<file path="src/rtl/r_exec_ctrl.sv">
// r_exec_ctrl
//   Multi-cycle execute sequencer for R-type instructions. Accepts one
//   instruction per handshake, reads rs/rt from the register file, presents
//   the instruction and operands to the combinational R_ALU, captures the
//   result and writes it back to rd. Only one instruction is in flight at a
//   time, so write-back always completes before the next read.
//
// Ports:
//   clk, rst_n              clock, asynchronous active-low reset
//   inst_valid/inst_ready   instruction handshake (ready only in IDLE)
//   inst_in                 32-bit instruction word
//   rf_raddr1/2, rf_rdata1/2  register-file read port (rs, rt)
//   alu_inst, alu_i1, alu_i2, alu_shift  R_ALU inputs
//   alu_out                 combinational R_ALU result
//   rf_we, rf_waddr, rf_wdata  register-file write port (rd)
//   busy                    high in every state except IDLE
//   done                    one-cycle pulse when an instruction retires
//   illegal                 one-cycle pulse when a non-R-type is rejected

module r_exec_ctrl #(
    parameter int RF_RD_LAT = 1
) (
    input  logic        clk,
    input  logic        rst_n,
    input  logic        inst_valid,
    output logic        inst_ready,
    input  logic [31:0] inst_in,
    output logic [4:0]  rf_raddr1,
    output logic [4:0]  rf_raddr2,
    input  logic [31:0] rf_rdata1,
    input  logic [31:0] rf_rdata2,
    output logic [31:0] alu_inst,
    output logic [31:0] alu_i1,
    output logic [31:0] alu_i2,
    output logic [4:0]  alu_shift,
    input  logic [31:0] alu_out,
    output logic        rf_we,
    output logic [4:0]  rf_waddr,
    output logic [31:0] rf_wdata,
    output logic        busy,
    output logic        done,
    output logic        illegal
);

    typedef enum logic [1:0] {
        IDLE = 2'd0,
        READ = 2'd1,
        EXEC = 2'd2,
        WB   = 2'd3
    } state_t;

    // The counter counts the remaining read-latency cycles; a latency of 1
    // means the operands are latched on the first edge spent in READ.
    localparam logic [1:0] WAIT_INIT = 2'(RF_RD_LAT - 1);

    state_t      state;
    logic [31:0] inst_q;
    logic [31:0] op1_q;
    logic [31:0] op2_q;
    logic [31:0] result_q;
    logic [1:0]  wait_cnt;
    logic        we_q;
    logic        done_q;
    logic        illegal_q;

    // Everything the outside world sees is decoded from registers, so the
    // read address, ALU inputs and write port are glitch-free and hold
    // their values between instructions.
    assign inst_ready = (state == IDLE);
    assign busy       = (state != IDLE);
    assign rf_raddr1  = inst_q[25:21];
    assign rf_raddr2  = inst_q[20:16];
    assign alu_inst   = inst_q;
    assign alu_i1     = op1_q;
    assign alu_i2     = op2_q;
    assign alu_shift  = inst_q[10:6];
    assign rf_waddr   = inst_q[15:11];
    assign rf_wdata   = result_q;
    assign rf_we      = we_q;
    assign done       = done_q;
    assign illegal    = illegal_q;

    // Single sequencer. The pulse outputs default low every cycle and are
    // set on the edge entering the cycle in which they must be visible:
    // done/rf_we on the EXEC->WB edge, illegal on the rejecting edge.
    always_ff @(posedge clk or negedge rst_n) begin
        if (!rst_n) begin
            state     <= IDLE;
            inst_q    <= '0;
            op1_q     <= '0;
            op2_q     <= '0;
            result_q  <= '0;
            wait_cnt  <= '0;
            we_q      <= 1'b0;
            done_q    <= 1'b0;
            illegal_q <= 1'b0;
        end else begin
            we_q      <= 1'b0;
            done_q    <= 1'b0;
            illegal_q <= 1'b0;
            case (state)
                IDLE: begin
                    if (inst_valid) begin
                        inst_q <= inst_in;
                        if (inst_in[31:26] == 6'd0) begin
                            wait_cnt <= WAIT_INIT;
                            state    <= READ;
                        end else begin
                            illegal_q <= 1'b1;
                        end
                    end
                end
                READ: begin
                    if (wait_cnt == 2'd0) begin
                        op1_q <= rf_rdata1;
                        op2_q <= rf_rdata2;
                        state <= EXEC;
                    end else begin
                        wait_cnt <= wait_cnt - 2'd1;
                    end
                end
                EXEC: begin
                    result_q <= alu_out;
                    done_q   <= 1'b1;
                    // r0 is hard-wired zero, so a write to it is suppressed
                    // while the instruction still retires normally.
                    we_q     <= (inst_q[15:11] != 5'd0);
                    state    <= WB;
                end
                WB: begin
                    state <= IDLE;
                end
                default: begin
                    state <= IDLE;
                end
            endcase
        end
    end

endmodule

</file>
<file path="config.mk">
export PLATFORM = ihp-sg13g2
export DESIGN_NAME = r_exec_ctrl
export DESIGN_NICKNAME = d
export VERILOG_FILES = /design/src/rtl/r_exec_ctrl.sv
export SDC_FILE = /design/constraint.sdc
export NUM_CORES = 1
export LEC_CHECK = 0
export ABC_CLOCK_PERIOD_IN_PS = 1000
export BUFFER_PORTS_ARGS = -buffer_cell sg13g2_buf_2
export CORE_AREA = 35 35 201 204
export DETAILED_ROUTE_END_ITERATION = 6
export DIE_AREA = 0 0 236 239
export GPL_TIMING_DRIVEN = 0
export PLACE_DENSITY = 0.72
export SYNTH_ARGS = -nofsm -noshare
export SYNTH_HDL_FRONTEND = slang
export SYNTH_SLANG_ARGS = --single-unit
</file>
<file path="constraint.sdc">
create_clock -name clk -period 1 [get_ports clk]
set_input_delay 0.1 -clock clk [delete_from_list [all_inputs] [get_ports clk]]
set_output_delay 0.1 -clock clk [all_outputs]
set_load 0.1 [all_outputs]
</file>
Word-level counts from Yosys, hierarchy flattened
Index checks and enable logic that the tools add are counted.
{ "word_totals": {"register_bits": 135, "input_bits": 131, "out_inout_bits": 153, "word_cells": 40} }
{ "classes": {"n_addsub": 1, "eq_ne": 7, "mux": 13, "reduce_logical": 10} }
{ "ops": {"columns": ["operator", "n"], "rows": [
  ["2-to-1 mux 2 bit", 6],
  ["one-hot mux 2 bit (4 select lines)", 1],
  ["logical NOT 6 bit", 1],
  ["!= test 2 bit (second input constant)", 3],
  ["2-to-1 mux 1 bit", 5],
  ["nonzero test 5 bit", 1],
  ["== test 2 bit (second input constant)", 2],
  ["logical NOT 2 bit", 2],
  ["one-hot mux 2 bit (2 select lines)", 1],
  ["AND reduction 2 bit", 2],
  ["AND reduction 4 bit", 1],
  ["nonzero test 2 bit", 2],
  ["AND reduction 3 bit", 1],
  ["== test 2 x 1 -> 1 bit (second input constant)", 1],
  ["!= test 2 x 1 -> 1 bit (second input constant)", 1],
  ["subtractor 2 x 1 -> 2 bit (second input constant)", 1]
]} }

Depth between registers and ports, before layout
Gate-level depths: netlist of run 1.
{ "depth": {"ltp_word": 4, "mapped_depth": 5, "mapped_depth_nobuf": 3} }

Worst setup path after synthesis of run 1
OpenSTA, ideal clock, no wires.
{ "synth_timing": {"path_type": "reg2reg", "start": "register state[1]", "end": "register inst_q[13], in the netlist alu_inst[13]", "setup_ns": 0.124, "arrival_time_ns": 1.091, "required_ns": 0.876, "path_slack_ns": -0.215, "path_stages_with_launch": 5, "path_buffers": 1, "synth_period_minus_slack_ns": 1.215, "path_cell_list": "dfrbpq_1 > nor2_2 > nand2_2 > buf_2 > mux2_1"} }
{ "synth_via": {"elab_chain_cells": 2} }
{ "synth_rtl": {"columns": ["element", "line", "rtl"], "rows": [
  ["start, declared", "56", "state_t state;"],
  ["start signal, assigned", "88", "state <= IDLE;"],
  ["start signal, assigned", "107", "state <= READ;"],
  ["start signal, assigned", "117", "state <= EXEC;"],
  ["logical NOT 2 bit", null, null],
  ["net inst_ready", "26", "output logic inst_ready,"],
  ["AND reduction 2 bit (no line)", null, null],
  ["end signal, assigned", "104", "inst_q <= inst_in;"],
  ["end, declared", "57", "logic [31:0] inst_q;"]
]} }
The timed path passes the listed nets, and every way through them passes these cells.
A chain may end at the register's enable or synchronous reset.

Worst setup path after layout of run 1
{ "layout_timing": {"start": "register state[0]", "end": "output port busy"} }
{ "layout_via": {"elab_chain_cells": 1} }
{ "layout_rtl": {"columns": ["element", "line", "rtl"], "rows": [
  ["nonzero test 2 bit", "70", "assign busy = (state != IDLE);"],
  ["end, declared", "40", "output logic busy,"]
]} }
No other way between the ends.

==> results.cfg, run 1 <==
[pwr]
clockPowerShare_pct = 17.1
p_seq_share_pct = 30.8
p_per_area_mw_per_mm2 = 2250
intPower_w = 0.0225
p_comb_share_pct = 52.2
vdd_drop_max_v = 0.0265
power_switching_w = 0.0169
p_leak_nw = 822
swShare_pct = 42.9

[finish]
num-nets-final = 986
diodes = 0
fillers = 1097
final_util_pct = 65.0
area_growth_pct = 83.5
layout-drive-gt1-share_pct = 44.5

[worst_setup_path]
cp.required_ns = 0.90
crit_family = buffers and inverters
arrival_ns = 0.99
critPathSlowestCell = dfrbpq_2
cp_max_fo = 4
cpPeakStageDelay_ns = 0.18
critical_path.cell_chain = buf_2 > nor2_2 > inv_2 > buf_16
critical_path_buf_inv_count = 3
start_kind = register
cp-end-kind = primary output
critical_path_class = register to primary output

[place]
hpwlAfterDp_mm = 24.4
io_buffer_count = 283
gp_congestion = 0.611

[synthesis]
muxShareOfSynthArea_pct = 24.4
synth_nets = 453
synth_area_leader_cell = dfrbpq_1
synth_compound_area_share_pct = 0.628
synthSimpleGateAreaFrac_pct = 1.69
avgSynthCellArea_um2 = 29.6
synth_top_area_share_pct = 69.4
yosysSeqAreaShare_pct = 69.4
ys_types = 21
synthXorXnorAreaFrac_pct = 0
synth-warning-count = 1
synth_area_leaders = dfrbpq_1 (69%), mux2_1 (24%), buf_1 (1.5%)
synth_cells = 322
syn-cell-area_mm2 = 0.00953
ys_seq_elements = 135
synth_comb_area_leader = multiplexers

[global_routing]
antenna_found_initial = 0
grt_remaining_overflow = 0
grt_pass1_vias = 5151
grt_pass1_wl_mm = 47.7
grtUsageTotal_pct = 7.96
grt_max_degree = 17

[worst_hold_path]
hold_class = input port to asynchronous set/reset pin

[timing]
period_share_pct = 109
timing.final.ws_setup_ns = -0.0891
rsz0062_at_grt = yes
setup_viol_count_final = 80
period_needed_ns = 1.09
tightest_slew_ns = 0.253
drv_fanout = 1
fmax_mhz = 918
timing.slew.headroom_pct = 89.9
hold_viol = 0
maxSlewViolCount = 0
finClkSkew_ns = 0.00595
whs_ns = 0.248

[floorplan]
die_h_um = 239
placementRows = 43
die-width_um = 236
core-area_mm2 = 0.0269
io_pins = 284
start_util_pct = 35.4
nWellTaps = 0
die_area_mm2 = 0.0564

[clock_network]
cts_sinks = 135
root_buffer = buf_8
clock_latency_ns = 0.37
numCtsBuffers = 49
htree_levels = 5
path_clk_slew_ns = 0.02
clock_path_buffers = 3
cts_tree = built

[drt]
ant_nets = 0
drt-initial-drc-count = 230
drc_errors = 0
wire_per_inst_um = 41.2
vias = 4722
dr.pass1.iters = 4
viasPerCell = 5.49
wl_mm = 35.5

[outcome]
outcome = finished with violations
violations = fanout limit, setup timing

[run]
drv_cap = 0
logic make-up (layout without fill, tap and decap cells):
logic type,count (synthesis),after routing
multiplexers,128,128
buffers and inverters,36,574
AO/OA/AOI/OAI,6,6
AND/OR/NAND/NOR,17,17
flip-flops,135,135
worst paths after layout:
| kind | from | end | slack, ns | cells past startpoint |
|---|---|---|---|---|
| min | rst_n | alu_i1[7] | 0.25 | 3 |
| min in group clk | rf_rdata2[26] | alu_i2[26] | 0.29 | 3 |
| max in group asynchronous | rst_n | alu_i2[23] | 0.15 | 5 |
| max reg2reg | state[0] | alu_inst[17] | -0.05 | 7 |
| min reg2reg | alu_i2[26] | alu_i2[26] | 0.31 | 1 |
| max | state[0] | busy | -0.09 | 4 |
flip-flops by register name, indices dropped and copies added, names as in the netlist:
name      flops
wait_cnt      2
alu_i1       32
state         2
done          1
illegal       1
alu_inst     32
rf_we         1
alu_i2       32
rf_wdata     32
through the flow:
step	cells	power [W]	setup WS [ns]	cell area, um^2	TNS [ns]
5_1_grt	860	0.0405	-0.162	17500	-5.95
6_report	860	0.0393	-0.0891	17500	-1.80
3_5_place_dp	641	0.0296	-0.558	12400	-28.78
3_3_place_gp	605	0.0293	-0.953	12100	-122.02
4_1_cts	849	0.0379	-0.0733	16700	-2.21
2_1_floorplan	322	0.0256	-0.181	9550	-5.67
routing by layer:
| layer | track usage [%] | wire [um] | up-vias |
|---|---|---|---|
| Metal2 | 20.5 | 19800 | 2307 |
| Metal5 | 0 | 5 | - |
| Metal4 | 0.219 | 772 | 2 |
| Metal3 | 11.9 | 14800 | 105 |
| Metal1 | - | - | 2308 |
Yosys cell counts:
master    instances
nor2_2            1
a21oi_1           1
buf_8             6
nor4_1            2
dfrbpq_1        135
or3_1             1
buf_1            20
nor2b_1           2
nand2_2           1
nand2_1           1
mux2_1          128
o21ai_1           3
nand2b_1          4
nand4_1           1
nand3_1           1
inv_1             2
and2_1            1
a22oi_1           1
nor2_1            2
buf_2             8
a21o_1            1
cells in the final DEF (no fill, tap or decap), drive strengths merged:
cell type | synthesis | final
nor2 | 3 | 3
a21oi | 1 | 1
buf | 34 | 436
inv | 2 | 9
a22oi | 1 | 1
mux2 | 128 | 128
dlygate4sd3 | 0 | 129
or3 | 1 | 1
nand3 | 1 | 1
and2 | 1 | 1
nand4 | 1 | 1
a21o | 1 | 1
nand2 | 2 | 2
nor2b | 2 | 2
nor4 | 2 | 2
nand2b | 4 | 4
o21ai | 3 | 3
dfrbpq | 135 | 135
power groups by stage:
stage          registers (W)  clock network (W)  logic (W)
2_1_floorplan         0.0208                  0    0.00480
3_5_place_dp          0.0120                  0     0.0176
3_3_place_gp          0.0120                  0     0.0173
5_1_grt               0.0123            0.00706     0.0211
6_report              0.0121            0.00672     0.0205
4_1_cts               0.0120            0.00676     0.0191
repair_timing:
item	in CTS	in global routing
setup buffers	25	17
resized for setup	60	69
hold endpoints to repair	131	0
setup endpoints to repair	110	123
hold buffers	129	0
pin swaps	3	5
cell type report:
cell class / count / area, um^2 / share of cell area (%)
Sequential cell: 135 / 6620 / 37.9
Timing Repair Buffer: 485 / 6190 / 35.4
Multi-Input combinational cell: 151 / 2560 / 14.7
Clock buffer: 49 / 1500 / 8.60
Buffer: 31 / 557 / 3.19
Clock inverter: 7 / 38.1 / 0.218
Inverter: 2 / 12.7 / 0.0726
worst reg2reg max path, stage by stage (launching register included):
cell and delay, ns:
dfrbpq_2 0.18, buf_2 0.08, nor2_2 0.15, nand2_2 0.10, buf_8 0.11, buf_16 0.08
buf_16 0.07, mux2_1 0.15
Note: power is estimated with default switching activity, not from simulation.
==> inputs of run 2 (changes only) <==
Settings changed: SKIP_CTS_REPAIR_TIMING set to 1.
==> run 2 against run 1 <==
  * The flow still finishes with violations (fanout limit, setup timing)
  * Sequential share of layout area increased by 1.4 points
  * Global-route usage decreased by 1.3 points
  * Register-to-register slack got worse by 0.03 ns
  * Core utilization decreased by 2.2 points
  * Non-clock buffer count decreased by 13
  * Via count decreased by 1.0%
  * Die area unchanged
  * Total power decreased by 2.6%
  * Maximum frequency increased by 0.57%
  * Clock skew decreased by 0.00071 ns
  * First-iteration DRC count increased by 10%
  * Critical path type is now register to register
==> results.cfg, run 2 (same netlist as run 1, synthesis figures left out) <==
[worst_setup_path]
r2r_start = wait_cnt[0]
crit_path_start = wait_cnt[0]
critPathCapture = alu_i1[2]
r2r_slack_ns = -0.08
critical_path_class = register to register
cp.required_ns = 1.24
reg2regPathDepth = 7
cp-end-kind = register
arrival_ns = 1.32
r2r_end = alu_i1[2]
cp_max_fo = 8
start_kind = register

[drt]
wire_per_inst_um = 40.8
drt-initial-drc-count = 253
wl_mm = 34.6
drc_errors = 0
vias = 4674
dr.pass1.iters = 4
ant_nets = 0
viasPerCell = 5.52

[finish]
layout_commonest_cell = buf_2
area_growth_pct = 77.2
diodes = 0
mostFrequentLayoutCells = buf_2 (267), dfrbpq_1 (132), dlygate4sd3_1 (129)
layout-drive-gt1-share_pct = 44.0
num-nets-final = 973

[worst_hold_path]
whs_path_depth = 3
hold_class = input port to register

[timing]
drv_fanout = 1
fmax_mhz = 923
finClkSkew_ns = 0.00524
hold_viol = 0
maxSlewViolCount = 0
timing.final.ws_setup_ns = -0.0830
timing.slew.headroom_pct = 86.4
whs_ns = 0.00551
period_needed_ns = 1.08
tightest_slew_ns = 0.340
period_share_pct = 108
rsz0062_at_grt = yes
setup_viol_count_final = 79

[floorplan]
die-width_um = 236
die_area_mm2 = 0.0564
nWellTaps = 0
start_util_pct = 35.4
core-area_mm2 = 0.0269
placementRows = 43
io_pins = 284
die_h_um = 239

[place]
gp_congestion = 0.611
hpwlAfterDp_mm = 24.4
io_buffer_count = 283

[global_routing]
grt_pass1_vias = 4425
grt_remaining_overflow = 0
grt_pass1_wl_mm = 39.8
grt_max_degree = 17
grtUsageTotal_pct = 6.67
antenna_found_initial = 0

[pwr]
intPower_w = 0.0216
p_seq_share_pct = 31.6
p_comb_share_pct = 50.9
p_per_area_mw_per_mm2 = 2270
swShare_pct = 43.5
p_leak_nw = 839
vdd_drop_max_v = 0.0199
power_switching_w = 0.0167
clockPowerShare_pct = 17.6
finalPower_w = 0.0383

[clock_network]
path_clk_slew_ns = 0.03
numCtsBuffers = 49
root_buffer = buf_8
cts_tree = built
clock_latency_ns = 0.37
clock_path_buffers = 3
htree_levels = 5
cts_sinks = 135

[outcome]
outcome = finished with violations
violations = fanout limit, setup timing

[run]
drv_cap = 0
==> run 2: cell count changes in the layout (fill, tap and decap cells not counted) <==
cell,change
buf_1,-3
buf_16,-13
buf_2,+2
buf_4,+3
buf_8,-2
nand2b_1,-1
nand2b_2,+1
nor4_1,+1
nor4_2,-1
==> run 2: stage by stage <==
stage	setup slack, ns	utilization (%)	cells	area [um^2]	setup TNS, ns
after floorplan	-0.181	-	322	9550	-5.67
after detailed placement	-0.558	46.0	641	12400	-28.78
after global placement	-0.953	45.0	605	12100	-122.02
after global routing	-0.137	62.7	847	16900	-8.14
final	-0.0830	62.7	847	16900	-3.38
after CTS	-0.574	51.7	697	13900	-26.09
==> run 2: how the worst min path moves through the flow <==
stage | start | endpoint | slack, ns
final | inst_in[31] | illegal | 0.006
after global routing | inst_in[31] | illegal | 0.01
after CTS | alu_out[19] | rf_wdata[19] | -0.10
after detailed placement | alu_out[15] | rf_wdata[15] | 0.29
after global placement | state[0] | state[0] | 0.28
after floorplan | rst_n | alu_i1[0] | 0.20
==> run 2: layer usage <==
metal | wire (um) | global-route usage [%]
Metal2 | 19100 | 15.5
Metal3 | 14700 | 11.5
Metal4 | 838 | 0
Metal5 | 0 | 0
==> run 2: final cells by class <==
cell class / instances / area [um^2]
plain buffers: 31 / 408
clock buffers: 49 / 1500
clock inverters: 7 / 38.1
fillers: 1164 / 10000
inverters: 2 / 12.7
multi-input cells: 151 / 2560
flip-flops and latches: 135 / 6620
repair buffers: 472 / 5740
==> run 2: worst max-delay path, cell delays in order (launching register included) <==
cell      delay, ns
dfrbpq_2       0.19
nand2b_2       0.10
or3_1          0.19
buf_8          0.10
buf_16         0.08
buf_16         0.07
buf_16         0.07
mux2_1         0.15
==> run 2: power by group through the flow <==
stage	Clock [W]	Combinational [W]	Sequential, W
finish	0.00673	0.0195	0.0121
global route	0.00707	0.0201	0.0123
CTS	0.00676	0.0176	0.0120
detailed placement	0	0.0176	0.0120
global placement	0	0.0173	0.0120
floorplan	0	0.00480	0.0208
==> inputs of run 3 (changes only) <==
--- a/config.mk
+++ b/config.mk
@@ -7,3 +7,3 @@
 export LEC_CHECK = 0
-export ABC_CLOCK_PERIOD_IN_PS = 1000
+export ABC_CLOCK_PERIOD_IN_PS = 970
 export BUFFER_PORTS_ARGS = -buffer_cell sg13g2_buf_2
@@ -13,3 +13,3 @@
 export GPL_TIMING_DRIVEN = 0
-export PLACE_DENSITY = 0.72
+export PLACE_DENSITY = 0.75
 export SKIP_CTS_REPAIR_TIMING = 1
==> constraint.sdc (replaced) <==
create_clock -name clk -period 0.97 [get_ports clk]
set_input_delay 0.097 -clock clk [delete_from_list [all_inputs] [get_ports clk]]
set_output_delay 0.097 -clock clk [all_outputs]
set_load 0.005 [all_outputs]
==> run 3 against run 2 <==
  * The run still ends with fanout limit, setup timing unresolved
  * Hold slack improved by 0.055 ns
  * Die area did not move
  * Worst setup slack got worse by 0.0088 ns
  * Total power fell by 26%
  * Core utilization fell by 0.45 points
  * Global-route usage barely moved
  * Sequential share of layout area rose by 0.28 points
  * Non-clock buffer count rose by 9
  * Final cell count rose by 1.1%
  * Combinational power fell by 54%
  * Clock skew rose by 0.00061 ns
  * Largest cell class unchanged
  * Largest power group is now registers
==> results.cfg, run 3 (same netlist as run 1, synthesis figures left out) <==
[clock_network]
path_clk_slew_ns = 0.03
htree_levels = 5
numCtsBuffers = 49
cts_sinks = 135
clock_path_buffers = 3
clock_latency_ns = 0.37
root_buffer = buf_8
cts_tree = built

[floorplan]
die-width_um = 236
placementRows = 43
start_util_pct = 35.4
die_h_um = 239
nWellTaps = 0
die_area_mm2 = 0.0564
io_pins = 284
core-area_mm2 = 0.0269

[timing]
period_needed_ns = 1.06
setup_viol_count_final = 49
fmax_mhz = 942
timing.final.ws_setup_ns = -0.0917
hold_viol = 0
period_share_pct = 109
maxSlewViolCount = 0
rsz0062_at_grt = yes
drv_fanout = 1
timing.slew.headroom_pct = 87.4
tightest_slew_ns = 0.315
finClkSkew_ns = 0.00585

[pwr]
p_leak_nw = 842
p_per_area_mw_per_mm2 = 1690
vdd_drop_max_v = 0.0108
finalPower_w = 0.0283

[global_routing]
grt_pass1_vias = 4318
grt_pass1_wl_mm = 39.7
grt_max_degree = 17
antenna_found_initial = 0
grtUsageTotal_pct = 6.66
grt_remaining_overflow = 0

[drt]
wl_mm = 34.5
drc_errors = 0
wire_per_inst_um = 40.3
ant_nets = 0
dr.pass1.iters = 4
wirelength_metal2_mm = 19.0
drt-initial-drc-count = 305
viasPerCell = 5.45
dr_wl_metal4_um = 550
wl_metal3_mm = 14.9
vias = 4669

[worst_setup_path]
cp.required_ns = 1.21
path_depth = 7
critical_path.cell_chain = nand2b_1 > or3_1 > buf_8 > buf_16 > buf_8 > buf_16 > mux2_1
cp-end-kind = register
r2r_start = wait_cnt[0]
critical_path_buf_inv_count = 4
start_kind = register
critical_path_class = register to register
cp_max_fo = 8
r2r_end = alu_i2[24]
crit_family = buffers and inverters
cpPeakStageDelay_ns = 0.18
critPathSlowestCell = dfrbpq_2
arrival_ns = 1.30
r2r_slack_ns = -0.09
reg2regPathDepth = 7

[outcome]
violations = fanout limit, setup timing
outcome = finished with violations

[finish]
area_growth_pct = 75.9
diodes = 0
mostFrequentLayoutCells = buf_2 (290), dfrbpq_1 (132), dlygate4sd3_1 (129)
final_util_pct = 62.3
layout_commonest_cell = buf_2
layout-drive-gt1-share_pct = 43.6
num-nets-final = 982
final_cell_area_mm2 = 0.0168

[place]
io_buffer_count = 283
hpwlAfterDp_mm = 24.4
gp_congestion = 0.618
dpl_cell_area_mm2 = 0.0124

[worst_hold_path]
hold_class = input port to asynchronous set/reset pin

[run]
drv_cap = 0
run 3: changes by cell type in the layout (fill, tap and decap cells not counted), sizes merged:
cell	before	now
buf	423	432
run 3: how the worst max path moves through the flow:
stage,startpoint,to,slack (ns)
global placement,rst_n,alu_i2[25],-0.96
floorplan,state[0],alu_i1[0],0.08
global route,wait_cnt[0],alu_i2[24],-0.16
finish,wait_cnt[0],alu_i2[24],-0.09
CTS,wait_cnt[0],alu_i2[22],-0.53
detailed placement,wait_cnt[0],alu_i2[22],-0.53
run 3: final cells by class:
cell class              count  area [um^2]
fillers                  1180        10200
flip-flops and latches    135         6620
repair buffers            480         5560
multi-input cells         151         2550
clock buffers              49         1500
plain buffers              32          477
clock inverters             7         38.1
inverters                   2         10.9
run 3: routing by layer:
metal | GRT usage, % | vias up | share of wire [%]
Metal1 | - | 2295 | -
Metal2 | 15.5 | 2304 | 55
Metal3 | 11.5 | 70 | 43
Metal4 | 0 | 0 | 1.6
Metal5 | 0 | - | 0
run 3: power breakdown:
group | switching [W] | internal (W) | total, W
combinational | 0.00329 | 0.00565 | 0.00894
sequential | 0.00107 | 0.0114 | 0.0124
clock | 0.00205 | 0.00490 | 0.00695
run 3: through the flow:
stage / setup WS [ns] / hold slack (ns) / std cells / setup TNS (ns)
2_1_floorplan: 0.0770 / 0.194 / 322 / 0
3_3_place_gp: -0.963 / 0.287 / 605 / -126.97
3_5_place_dp: -0.533 / 0.287 / 642 / -34.21
4_1_cts: -0.534 / -0.106 / 698 / -31.08
5_1_grt: -0.161 / 0.108 / 856 / -6.69
6_report: -0.0917 / 0.0609 / 856 / -2.77
